## src/rtl/cond_sum_pipe.sv

```systemverilog
// cond_sum_pipe: pipelined conditional-sum adder/subtractor with carry chaining.
// Ports:
//    clk, rst_n              clock (rising edge), asynchronous active-low reset
//    in_valid, in_ready      input handshake; an operation is taken on in_valid & in_ready
//    a, b, cin, sub          operands, explicit carry-in, subtract select (B inverted)
//    use_carry               take carry-in from the final carry of the last completed result
//    out_valid, out_ready    output handshake; a result completes on out_valid & out_ready
//    sum, cout, ovf, zero    result, raw MSB carry, signed overflow, sum == 0
module cond_sum_pipe #(
   parameter int WIDTH  = 32,
   parameter int STAGES = 2
) (
   input  logic             clk,
   input  logic             rst_n,
   input  logic             in_valid,
   output logic             in_ready,
   input  logic [WIDTH-1:0] a,
   input  logic [WIDTH-1:0] b,
   input  logic             cin,
   input  logic             sub,
   input  logic             use_carry,
   output logic             out_valid,
   input  logic             out_ready,
   output logic [WIDTH-1:0] sum,
   output logic             cout,
   output logic             ovf,
   output logic             zero
);
   localparam int SW = WIDTH / STAGES;
   localparam int NS = SW / 8;
   logic [WIDTH-1:0] a_q [STAGES];
   logic [WIDTH-1:0] b_q [STAGES];
   logic [WIDTH-1:0] s_q [STAGES];
   logic             c_q [STAGES];
   logic             v_q [STAGES];
   logic             creg, ovf_q, zero_q, stall, done, accept, pending, c0;
   logic [WIDTH-1:0] b_eff;
   assign out_valid = v_q[STAGES-1];
   assign sum       = s_q[STAGES-1];
   assign cout      = c_q[STAGES-1];
   assign ovf       = ovf_q;
   assign zero      = zero_q;
   assign stall     = out_valid & ~out_ready;
   assign done      = out_valid & out_ready;
   // Older work still in flight after this edge: everything if frozen, otherwise
   // whatever shifts forward without leaving through the output.
   always_comb begin
      pending = 1'b0;
      for (int i = 0; i < STAGES; i++)
         pending = pending | (v_q[i] & (stall | (i < STAGES - 1)));
   end
   assign in_ready = ~stall & ~(use_carry & pending);
   assign accept   = in_valid & in_ready;
   assign b_eff    = sub ? ~b : b;
   // A result retiring this cycle forwards its carry straight into a chained op.
   assign c0       = use_carry ? (done ? cout : creg) : (sub | cin);
   always_ff @(posedge clk or negedge rst_n)
      if (!rst_n) creg <= 1'b0;
      else if (done) creg <= cout;
   for (genvar k = 0; k < STAGES; k++) begin : g_st
      logic [WIDTH-1:k*SW] ai, bi;
      logic [WIDTH-1:0]    si, ns;
      logic                ci, vi, c;
      logic [8:0]          t0, t1;
      if (k == 0) begin : g_in
         assign ai = a;
         assign bi = b_eff;
         assign si = '0;
         assign ci = c0;
         assign vi = accept;
      end else begin : g_in
         assign ai = a_q[k-1][WIDTH-1:k*SW];
         assign bi = b_q[k-1][WIDTH-1:k*SW];
         assign si = s_q[k-1];
         assign ci = c_q[k-1];
         assign vi = v_q[k-1];
      end
      // Each 8-bit slice forms both carry-in candidates; the rippling carry picks one.
      always_comb begin
         ns = si;
         c  = ci;
         t0 = '0;
         t1 = '0;
         for (int j = 0; j < NS; j++) begin
            t0 = {1'b0, ai[k*SW+8*j +: 8]} + {1'b0, bi[k*SW+8*j +: 8]};
            t1 = {1'b0, ai[k*SW+8*j +: 8]} + {1'b0, bi[k*SW+8*j +: 8]} + 9'd1;
            ns[k*SW+8*j +: 8] = c ? t1[7:0] : t0[7:0];
            c = c ? t1[8] : t0[8];
         end
      end
      always_ff @(posedge clk or negedge rst_n)
         if (!rst_n) begin
            v_q[k] <= 1'b0;
            s_q[k] <= '0;
            c_q[k] <= 1'b0;
         end else if (!stall) begin
            v_q[k] <= vi;
            s_q[k] <= ns;
            c_q[k] <= c;
         end
      if (k < STAGES - 1) begin : g_op
         always_ff @(posedge clk or negedge rst_n)
            if (!rst_n) begin
               a_q[k] <= '0;
               b_q[k] <= '0;
            end else if (!stall) begin
               a_q[k][WIDTH-1:k*SW] <= ai;
               b_q[k][WIDTH-1:k*SW] <= bi;
            end
      end else begin : g_flag
         always_ff @(posedge clk or negedge rst_n)
            if (!rst_n) begin
               ovf_q  <= 1'b0;
               zero_q <= 1'b0;
            end else if (!stall) begin
               ovf_q  <= (ai[WIDTH-1] == bi[WIDTH-1]) & (ns[WIDTH-1] != ai[WIDTH-1]);
               zero_q <= ns == '0;
            end
      end
   end
endmodule

```

## config.mk

```make
export PLATFORM = asap7
export DESIGN_NAME = cond_sum_pipe
export DESIGN_NICKNAME = d
export VERILOG_FILES = /design/src/rtl/cond_sum_pipe.sv
export SDC_FILE = /design/constraint.sdc
export NUM_CORES = 1
export LEC_CHECK = 0
export BUFFER_PORTS_ARGS = -buffer_cell BUFx2_ASAP7_75t_R
export CAP_MARGIN = 15
export CORE_ASPECT_RATIO = 2
export CORE_MARGIN = 2
export CORE_UTILIZATION = 35
export CORNER = WC
export DETAILED_ROUTE_END_ITERATION = 6
export PLACE_DENSITY_LB_ADDON = 0.05
export SLEW_MARGIN = 30
export SYNTH_ARGS = -nofsm -noshare
export SYNTH_HDL_FRONTEND = slang
export SYNTH_SLANG_ARGS = --single-unit
```

## constraint.sdc

```tcl
# times in ps, capacitances in fF
create_clock -name clk -period 1150 [get_ports clk]
set_clock_uncertainty 15 [all_clocks]
set_input_delay 115 -clock clk [delete_from_list [all_inputs] [get_ports clk]]
set_output_delay 115 -clock clk [all_outputs]
set_load 5 [all_outputs]
```

## asap7_excerpts/config.mk

```make
# Excerpt of asap7/config.mk
# The design's config.mk overrides what is set with ?=.
export DONT_USE_CELLS          = *x1p*_ASAP7* *xp*_ASAP7*
export DONT_USE_CELLS          += SDF* ICG*
export IO_PLACER_H             ?= M4
export IO_PLACER_V             ?= M5
export PLACE_DENSITY ?= 0.60
export MIN_ROUTING_LAYER       ?= M2
export MIN_CLK_ROUTING_LAYER   ?= M4
export MAX_ROUTING_LAYER       ?= M7
```

## asap7_excerpts/tech.lef

```lef
# Excerpt of asap7/lef/asap7_tech_1x_201209.lef
LAYER M1
  TYPE ROUTING ;
  DIRECTION VERTICAL ;
  PITCH 0.036 ;
  WIDTH 0.018 ;
END M1
LAYER M2
  TYPE ROUTING ;
  DIRECTION HORIZONTAL ;
  WIDTH 0.018 ;
  PITCH 0.045 0.036 ;
END M2
LAYER M3
  TYPE ROUTING ;
  DIRECTION VERTICAL ;
  PITCH 0.036 ;
  WIDTH 0.018 ;
END M3
LAYER M4
  TYPE ROUTING ;
  DIRECTION HORIZONTAL ;
  PITCH 0.048 ;
  WIDTH 0.024 ;
END M4
LAYER M5
  TYPE ROUTING ;
  DIRECTION VERTICAL ;
  PITCH 0.048 ;
  WIDTH 0.024 ;
END M5
LAYER M6
  TYPE ROUTING ;
  DIRECTION HORIZONTAL ;
  PITCH 0.064 ;
  WIDTH 0.032 ;
END M6
LAYER M7
  TYPE ROUTING ;
  DIRECTION VERTICAL ;
  PITCH 0.064 ;
  WIDTH 0.032 ;
  TYPE ROUTING ;
  DIRECTION VERTICAL ;
END M7
# Excerpt of asap7/lef/asap7sc7p5t_28_R_1x_220121a.lef
SITE asap7sc7p5t
  CLASS CORE ;
  SIZE 0.054 BY 0.270 ;
END asap7sc7p5t
```

## asap7_excerpts/setRC.tcl

```tcl
# Excerpt of asap7/setRC.tcl
# kohm/um and fF/um, for estimates until the routed wires are extracted.
set_layer_rc -layer M2 -resistance 4.62311E-02 -capacitance 1.84542E-01
set_layer_rc -layer M3 -resistance 3.63251E-02 -capacitance 1.53955E-01
set_layer_rc -layer M4 -resistance 2.03083E-02 -capacitance 1.89434E-01
set_layer_rc -layer M5 -resistance 1.93005E-02 -capacitance 1.71593E-01
set_layer_rc -layer M6 -resistance 1.18619E-02 -capacitance 1.76146E-01
set_layer_rc -layer M7 -resistance 1.25311E-02 -capacitance 1.47030E-01
set_wire_rc -signal -resistance 3.23151E-02 -capacitance 1.73323E-01
set_wire_rc -clock -resistance 5.13971E-02 -capacitance 1.44549E-01
```

## asap7_excerpts/cells.lib

```liberty
/* Excerpt of the cell library that the flow read, with its values unchanged. It holds, for a
   selection of cell families, the type with the most instances after synthesis of run 1. It also
   covers part of the worst setup path after layout of run 1. Delay tables are given for some arcs
   of that path. Where several tables fit an arc's edges, the slowest sets its delay; tables that
   set no delay on this path are left out. All files have the units and conditions of the first.
   Other cells, attributes and tables are omitted. */
/* asap7/lib/NLDM/asap7sc7p5t_AO_RVT_SS_nldm_211120.lib.gz */
library (asap7sc7p5t_AO_RVT_SS_nldm_211120) {
  delay_model : table_lookup;
  capacitive_load_unit (1,ff);
  leakage_power_unit : "1pW";
  time_unit : "1ps";
  voltage_unit : "1V";
  nom_temperature : 100;
  nom_voltage : 0.63;
  operating_conditions (PVT_0P63V_100C) {
    process : 1;
    temperature : 100;
    voltage : 0.63;
  }
  lu_table_template (delay_template_7x7_x1) {
    variable_1 : input_net_transition;
    variable_2 : total_output_net_capacitance;
  }
  cell (AO21x1_ASAP7_75t_R) {
    area : 0.08748;
    leakage_power () {
      value : 1595.57;
    }
    pin (Y) {
      direction : output;
      function : "(A1 * A2) + (B)";
      max_capacitance : 46.08;
      timing () {
        related_pin : "B";
        timing_sense : positive_unate;
        timing_type : combinational;
        when : "(!A1 * A2)";
        cell_rise (delay_template_7x7_x1) {
          index_1 ("5, 10, 20, 40, 80, 160, 320");
          index_2 ("0.72, 1.44, 2.88, 5.76, 11.52, 23.04, 46.08");
          values ( \
            "19.6543, 24.6058, 34.0038, 52.509, 89.3497, 162.938, 310.063", \
            "21.4816, 26.4092, 35.837, 54.3619, 91.2158, 164.803, 311.894", \
            "25.0036, 29.9268, 39.3891, 57.9067, 94.7838, 168.369, 315.478", \
            "30.6768, 35.6699, 45.143, 63.7159, 100.612, 174.238, 321.329", \
            "38.6171, 43.681, 53.1996, 71.8767, 108.809, 182.415, 329.525", \
            "49.503, 54.7643, 64.3441, 82.9674, 120.145, 193.583, 340.705", \
            "64.017, 69.8778, 79.7196, 98.3889, 135.352, 209.259, 356.42" \
          );
        }
      }
    }
    pin (A1) {
      direction : input;
      capacitance : 0.514506;
    }
    pin (A2) {
      direction : input;
      capacitance : 0.528252;
    }
    pin (B) {
      direction : input;
      capacitance : 0.529141;
    }
  }
}
/* asap7/lib/NLDM/asap7sc7p5t_INVBUF_RVT_SS_nldm_220122.lib.gz */
library (asap7sc7p5t_INVBUF_RVT_SS_nldm_211120) {
  cell (INVx1_ASAP7_75t_R) {
    area : 0.04374;
    leakage_power () {
      value : 707.158;
    }
    pin (Y) {
      direction : output;
      function : "!A";
      max_capacitance : 46.08;
    }
    pin (A) {
      direction : input;
      capacitance : 0.578766;
    }
  }
}
/* asap7/lib/NLDM/asap7sc7p5t_SEQ_RVT_SS_nldm_220123.lib */
library (asap7sc7p5t_SEQ_RVT_SS_nldm_220123) {
  cell (DFFASRHQNx1_ASAP7_75t_R) {
    area : 0.37908;
    leakage_power () {
      value : 4004.39;
    }
    pin (QN) {
      direction : output;
      function : "IQN";
      max_capacitance : 46.08;
    }
    pin (CLK) {
      direction : input;
      capacitance : 0.433982;
    }
    pin (D) {
      direction : input;
      capacitance : 0.527811;
    }
    pin (RESETN) {
      direction : input;
      capacitance : 0.704025;
    }
    pin (SETN) {
      direction : input;
      capacitance : 1.02641;
    }
    ff (IQN,IQNN) {
      clear : "!SETN";
      clocked_on : "CLK";
      next_state : "!D";
      preset : "!RESETN";
    }
  }
}
/* asap7/lib/NLDM/asap7sc7p5t_SIMPLE_RVT_SS_nldm_211120.lib.gz */
library (asap7sc7p5t_SIMPLE_RVT_SS_nldm_211120) {
  lu_table_template (delay_template_7x7_x1) {
    variable_1 : input_net_transition;
    variable_2 : total_output_net_capacitance;
  }
  cell (NOR2x1_ASAP7_75t_R) {
    area : 0.08748;
    leakage_power () {
      value : 1352.53;
    }
    pin (Y) {
      direction : output;
      function : "(!A * !B)";
      max_capacitance : 46.08;
      timing () {
        related_pin : "B";
        timing_sense : negative_unate;
        timing_type : combinational;
        cell_rise (delay_template_7x7_x1) {
          index_1 ("5, 10, 20, 40, 80, 160, 320");
          index_2 ("0.72, 1.44, 2.88, 5.76, 11.52, 23.04, 46.08");
          values ( \
            "12.1889, 16.9342, 26.1668, 44.5129, 81.1016, 154.208, 300.317", \
            "13.4956, 18.2622, 27.5688, 45.9378, 82.7083, 155.675, 301.895", \
            "16.5138, 21.2471, 30.6211, 48.9933, 85.4895, 158.619, 304.702", \
            "20.4932, 26.8619, 36.9603, 55.316, 91.9271, 164.929, 310.919", \
            "25.4163, 33.7926, 47.462, 68.3238, 104.858, 177.894, 323.032", \
            "30.898, 42.3245, 60.5409, 88.2329, 130.883, 203.894, 349.498", \
            "36.5327, 51.5052, 75.9461, 112.316, 169.817, 256.109, 400.973" \
          );
        }
      }
    }
    pin (A) {
      direction : input;
      capacitance : 0.940205;
    }
    pin (B) {
      direction : input;
      capacitance : 0.955654;
    }
  }
  cell (XNOR2x2_ASAP7_75t_R) {
    area : 0.16038;
    leakage_power () {
      value : 3279.96;
    }
    pin (Y) {
      direction : output;
      function : "(A * B) + (!A * !B)";
      max_capacitance : 92.16;
    }
    pin (A) {
      direction : input;
      capacitance : 0.902191;
    }
    pin (B) {
      direction : input;
      capacitance : 0.858791;
    }
  }
}
```

; ---- Cells and area after synthesis of run 1, for the excerpt's cell types
[synth_cell_usage]
columns = lib_cell, count, total_area_um2
row1 = DFFASRHQNx1, 87, 32.980
row2 = AO21x1, 81, 7.086
row3 = INVx1, 74, 3.237
row4 = NOR2x1, 53, 4.636
row5 = XNOR2x2, 46, 7.377
row6 = types not in the excerpt (33), 321, 37.369
row7 = all cells, 662, 92.685

; ---- Slew, load and delay along the final worst setup path of run 1
; Extracted parasitics: loads include the wires, and delays are computed at the effective capacitance, not at the whole load.
[layout_launch]
path_type = reg2reg
launch_clk_at_ps = 79.1
[layout_path_arcs]
columns = lib_cell, arc, edge_in_out, input_wire_delay_ps, in_slew_ps, fanout, load_cap_fF, arc_delay_ps, out_arrival_ps
row1 = DFFASRHQNx1, CLK->QN, rise->rise, 0.0, 24.5, 6, 5.32, 122.9, 202.0
row2 = XNOR2x2, A->Y, rise->fall, 0.5, 97.8, 2, 1.29, 73.2, 275.7
row3 = OR4x1, D->Y, fall->fall, 0.1, 19.4, 1, 0.59, 58.4, 334.2
row4 = AO32x1, A2->Y, fall->fall, 0.1, 20.5, 2, 2.49, 57.1, 391.4
row5 = MAJx2, C->Y, fall->fall, 0.6, 36.7, 1, 1.54, 50.4, 442.4
row6 = FAx1, CI->SN, fall->rise, 0.1, 20.5, 3, 2.10, 93.1, 535.7
row7 = AND4x1, A->Y, rise->rise, 0.1, 118.5, 3, 2.35, 78.6, 614.3
row8 = NOR2x1, B->Y, rise->fall, 0.2, 47.9, 1, 1.76, 29.5, 644.1
row9 = FAx1, CI->SN, fall->fall, 0.2, 47.6, 2, 1.80, 100.8, 745.1
row10 = NOR2x1, B->Y, fall->rise, 0.2, 91.8, 1, 0.70, 25.9, 771.2
row11 = AND5x1, E->Y, rise->rise, 0.1, 34.8, 1, 0.73, 64.3, 835.6
row12 = AND5x1, D->Y, rise->rise, 0.1, 25.6, 1, 1.26, 65.8, 901.5
row13 = NAND2x1, B->Y, rise->fall, 0.2, 32.7, 1, 1.23, 19.3, 921.0
row14 = NOR3x1, C->Y, fall->rise, 0.1, 21.2, 1, 0.58, 21.2, 942.3
row15 = AND4x1, C->Y, rise->rise, 0.0, 23.7, 1, 0.75, 46.9, 989.2
row16 = AND5x1, E->Y, rise->rise, 0.1, 23.0, 1, 0.62, 61.6, 1050.9
row17 = AO21x1, B->Y, rise->rise, 0.0, 23.6, 1, 0.85, 26.9, 1077.9
[layout_capture]
arrival_ps = 1077.9
t_required_ps = 1186.9
slack_ps = 109.0

==> results of run 1 <==
cells in the final DEF (no fill, tap or decap), types with 31 or more instances in the layout:
master       netlist  layout
AND2x2            35      35
NOR2x1            53      53
TIEHIx1            1      87
DFFASRHQNx1       87      87
XOR2x2            41      41
OA21x2            31      31
BUFx2             26     110
XNOR2x2           46      46
AO21x1            81      81
NAND2x1           36      36
INVx1             74      74
metal layers:
| metal | track usage, % | part of all wire [%] | vias up |
|---|---|---|---|
| M7 | 0 | 0 | - |
| M5 | 2.12 | 3.6 | 0 |
| M6 | 0 | 0 | 0 |
| M2 | 11.1 | 34 | 3528 |
| M3 | 13.8 | 55 | 250 |
| M1 | - | - | 2460 |
| M4 | 2.37 | 7.8 | 43 |
cell usage after synthesis (4+ instances only):
cell and count:
AO21x1 81, NOR3x1 4, NAND2x1 36, AND5x1 7, AND4x1 9, BUFx2 26
OR2x2 11, AND3x1 13, OR4x1 4, INVx1 74, OA31x2 5, OR3x1 15
XNOR2x2 46, AO32x1 6, AOI21x1 5, AND2x2 35, AO221x1 14, DFFASRHQNx1 87
OA211x2 8, MAJx2 9, OA21x2 31, OAI21x1 7, FAx1 14, XOR2x2 41
NOR2x1 53
kinds of logic (layout without fill, tap and decap cells):
family,Yosys count,in the layout
AND/OR/NAND/NOR,189,189
AO/OA/AOI/OAI,166,166
buffers and inverters,105,212
XOR/XNOR,91,91
flip-flops,87,87
adder cells (fa/ha/maj),23,23
other,1,87
where the power goes:
| group | switching [mW] | leakage [nW] | internal (mW) |
|---|---|---|---|
| clock | 0.0251 | 48.4 | 0.0316 |
| sequential | 0.0170 | 213 | 0.0970 |
| combinational | 0.0987 | 729 | 0.0912 |
| total | 0.141 | 991 | 0.220 |
sequential cells by signal (all words and copies together) (netlist names):
register / cells
a_q: 16
b_q: 16
cout: 1
creg: 1
g_st.ci: 1
g_st.si: 16
g_st.vi: 1
out_valid: 1
ovf: 1
sum: 32
zero: 1
final timing paths:
kind / from / endpoint / depth (start not counted)
min in group asynchronous: rst_n / a_q[60] / 1
min reg2reg: g_st[1].vi / out_valid / 1
min: in_valid / g_st[1].vi / 2
max in group asynchronous: rst_n / sum[5] / 2
max: b_q[50] / zero / 16
max reg2reg: b_q[50] / zero / 16
layout make-up:
type                       count  area [um2]  area share, %
multi-input combinational    469        53.9           48.4
sequential                    87        33.0           29.6
timing repair buffer         120        9.72           8.74
tap                          168        4.90           4.40
tie                           87        3.81           3.42
inverter                      76        3.40           3.05
clock buffer                  13        2.30           2.07
clock inverter                 3       0.277          0.249
==> flow_metrics.tcl, run 1 <==
set metrics [dict create \
    postSynthAreaPerCell_um2 0.140 \
    synth_fa_ha_area_share_pct 4.36 \
    path_cells "XNOR2x2, OR4x1, AO32x1, MAJx2, FAx1, AND4x1, NOR2x1, FAx1, NOR2x1, AND5x1, AND5x1, NAND2x1, NOR3x1, AND4x1, AND5x1, AO21x1" \
    setup_viol 0 \
    regToRegSetupSlack_ps 109 \
    overflow 0 \
    fin_nets 935 \
    slew_headroom_pct 37.4 \
    rows 84 \
    total_power_mw 0.362 \
    ios 108 \
    worstMarginPinSlew_ps 200 \
    yosys.area_share.simple_pct 18.7 \
    placed_cell_area_um2 108 \
    synth.top_cell.area_share_pct 35.6 \
    ys_types 38 \
    preCtsSetupSlack_ps 110 \
    fmax_ghz 0.961 \
    clk_pin_slew_ps 25 \
    postLayoutSetupSlackWorst_ps 109 \
    m2_length_um 706 \
    clockBufferDepth 2 \
    wirelength_um 2090 \
    path_common_cell "AND5x1" \
    post-route-period-util_pct 90.5 \
    dr_wl_m4_um 163 \
    power.density_nw_per_um2 3250 \
    cpMaxStageDelayCell "DFFASRHQNx1" \
    syn_to_final_growth_pct 20.1 \
    die-width_um 15.5 \
    syn_area_um2 92.7 \
    insertion_delay_ps 80 \
    htree_num_levels 3 \
    clock-sinks 87 \
    die_area_um2 419 \
    timing.hold.ws_ps 48.5 \
    place_congestion 0.534 \
    diodes 0 \
    critical_path_class "register to register" \
    ir_worst_vdd_uv 701 \
    vias 6281 \
    wl_m3_um 1140 \
    yosysSeqAreaShare_pct 35.6 \
    hpwl_um 1700 \
    drt_iter0_drc 164 \
    firstDrtPassIters 3 \
    arrival_ps 1078 \
    p_leak_nw 991 \
    critPathLaunchType "register" \
    synthArstFlopShare_pct 100 \
    cts_hold_buffers 0 \
    slew_viol_final 0 \
    cts_root_buf "BUFx8" \
    grt_pass1_wl_um 3240 \
    synth_compound_area_share_pct 19.3 \
    cts_resized 0 \
    synth.area.top_cells "DFFASRHQNx1, XNOR2x2, AO21x1" \
    worstPathRequired_ps 1187 \
    grt_use_total_pct 6.10 \
    ant_nets 0 \
    synth-xor-area-share_pct 15.8 \
    synth_comb_area_leader "compound AO/OA/AOI/OAI gates" \
    initial_core_util_pct 35.7 \
    drive_gt1_share_pct 38.1 \
    hold_violations 0 \
    cts_tree "built" \
    fin_area_um2 111 \
    rsz0062_at_grt "false" \
    port_buffers 107 \
    stdcell_count 1023 \
    ys_ff_latch 87 \
    grt_pass1_vias 6175 \
    min-delay-path-class "input pin to register" \
    viasPerCell 6.14 \
    wl_per_cell_um 2.04 \
    drv_cap 0 \
    dp_cells 1003 \
    period_needed_ps 1041 \
    cp_top_family "simple AND/OR/NAND/NOR gates" \
    synth_area_leader_cell "DFFASRHQNx1" \
    worstPathMaxFanout 6 \
    post-cts-setup-buffer-count 0 \
    crit_buf_inv 0 \
    n_fill_cell 1351 \
    cpPeakStageDelay_ps 123 \
    setup_tns_ps 0 \
    fp.dieH_um 27.0 \
    endpoint_kind "register" \
    syn_inst 662 \
    grt_max_degree 91 \
    yosysWarningCount 1 \
    status "finished, final reports clean" \
    drcViolationCount 0 \
    postLayoutCoreUtil_pct 42.9 \
    synth_top_flop_cell "DFFASRHQNx1" \
    core-area_um2 260 \
    numCtsBuffers 9 \
]
(Power assumes the default switching activity.)
==> run 2: changes to the inputs <==
clock period = 999 ps   (was 1150 ps; I/O delays follow)
==> run 2 against run 1 <==
Sequential share of layout area decreased by 0.46 points. Core utilization rose by 0.68 points. Hold slack lost 36 ps. Flip-flop and latch count is the same.
==> flow_metrics.tcl, run 2 (same netlist as run 1, synthesis figures left out) <==
set metrics [dict create \
    insertion_delay_ps 79 \
    die_area_um2 419 \
    worstMarginPinSlew_ps 192 \
    n_fill_cell 1329 \
    clockBufferDepth 2 \
    hpwl_um 1700 \
    rows 84 \
    overflow 0 \
    mostFrequentLayoutCells "BUFx2, DFFASRHQNx1, TIEHIx1" \
    cp_top_family "simple AND/OR/NAND/NOR gates" \
    endpoint_kind "register" \
    largest_reg_flops 32 \
    setup_viol 0 \
    critical_path_class "register to register" \
    htree_num_levels 3 \
    ir_worst_vdd_uv 837 \
    diodes 0 \
    power_frac_comb_pct 54.1 \
    cpMaxStageDelayCell "DFFASRHQNx1" \
    drv_cap 0 \
    p_clk_share_pct 15.1 \
    grt_util_m2_pct 11.4 \
    core-area_um2 260 \
    drcViolationCount 0 \
    clock-sinks 87 \
    place_congestion 0.537 \
    internal_power_mw 0.255 \
    fin_nets 953 \
    wl_per_cell_um 2.02 \
    path_cells "BUFx3, OR2x2, MAJx2, AO32x1, MAJx2, FAx1, AND4x2, NOR2x1, FAx1, NOR2x1, AND5x1, AND5x1, NAND2x1, NOR3x1, AND4x1, AND5x1, AO21x1" \
    total_power_mw 0.420 \
    clk_pin_slew_ps 26 \
    p_leak_nw 1020 \
    final_common_cell "BUFx2" \
    viasPerCell 6.16 \
    cts_root_buf "BUFx8" \
    worstPathRequired_ps 1034 \
    busiest_layer "M3" \
    cts_tree "built" \
    initial_core_util_pct 35.7 \
    power_frac_seq_pct 30.8 \
    use_m3_pct 13.7 \
    status "finished, final reports clean" \
    grt_pass1_wl_um 3240 \
    arrival_ps 1008 \
    die-width_um 15.5 \
    path_common_cell "AND5x1" \
    grt_pass1_vias 6154 \
    worstPathMaxFanout 5 \
    grt_max_degree 83 \
    vias 6417 \
    slew_headroom_pct 40.1 \
    switchingPower_mw 0.164 \
    regToRegSetupSlack_ps 26 \
    placed_cell_area_um2 109 \
    grt_use_total_pct 6.08 \
    firstDrtPassIters 3 \
    m4_usage_pct 2.31 \
    period_needed_ps 973 \
    port_buffers 107 \
    drt_iter0_drc 107 \
    timing.hold.ws_ps 12.3 \
    post-route-period-util_pct 97.4 \
    power.density_nw_per_um2 3710 \
    wirelength_um 2110 \
    ios 108 \
    fin_area_um2 113 \
    numCtsBuffers 9 \
    fmax_ghz 1.03 \
    cpPeakStageDelay_ps 99 \
    sw_frac_of_total_pct 39.0 \
    min-delay-path-class "input pin to async pin" \
    ant_nets 0 \
    drive_gt1_share_pct 39.5 \
    crit_buf_inv 1 \
    hold_violations 0 \
    critPathLaunchType "register" \
    fp.dieH_um 27.0 \
    postLayoutCoreUtil_pct 43.6 \
    syn_to_final_growth_pct 22.0 \
    slew_viol_final 0 \
]
## run 2: cell types whose count changed in the layout (fill, tap and decap cells not counted), moves of 2 or more
cell,delta
BUFx2,+17
BUFx16f,+2
BUFx12f,+2
BUFx3,+2
BUFx6f,-4
## run 2: area by class of cell
cell class,instances,area (um2),area share (%)
Multi-Input combinational cell,469,53.9,47.7
Clock buffer,13,2.20,1.95
Timing Repair Buffer,138,11.6,10.2
Sequential cell,87,33.0,29.2
Clock inverter,3,0.292,0.258
Tie cell,87,3.81,3.37
Inverter,76,3.40,3.00
Tap cell,168,4.90,4.33
## run 2: worst paths after layout
| check | depth (start not counted) | end | start |
|---|---|---|---|
| worst max-delay path | 17 | zero | b_q[50] |
| worst min-delay path | 1 | sum[29] | rst_n |
| worst max register to register | 17 | zero | b_q[50] |
| worst min register to register | 1 | out_valid | g_st[1].vi |
| max in group asynchronous | 4 | a_q[48] | rst_n |
| min in group clk | 2 | a_q[62] | a[30] |
## run 2: metal layers
metal | wire (um) | up-vias
M2 | 749 | 3631
M7 | 0 | -
M1 | - | 2493
M4 | 152 | 40
M3 | 1140 | 253
M6 | 0 | 0
M5 | 63 | 0
## run 2: what timing repair did
| action | in CTS | in global routing |
|---|---|---|
| setup endpoints to repair | 0 | 1 |
| gates resized for setup | 0 | 3 |
| setup buffers | 0 | 5 |
| hold buffers | 0 | 0 |
## run 2: per-stage QoR
step	instances	setup WS, ps	TNS [ps]
floorplan	748	35.5	0
global placement	1014	38.8	0
detailed placement	1016	18.5	0
CTS	1032	15.0	0
global route	1041	-3.40	-3.40
finish	1041	25.6	0
## run 2: power by group through the flow
stage	sequential, mW	combinational, mW	clock, mW
after CTS	0.130	0.225	0.0650
after global placement	0.131	0.222	0
after global routing	0.131	0.239	0.0677
after detailed placement	0.131	0.224	0
final	0.129	0.227	0.0634
after floorplan	0.130	0.178	0
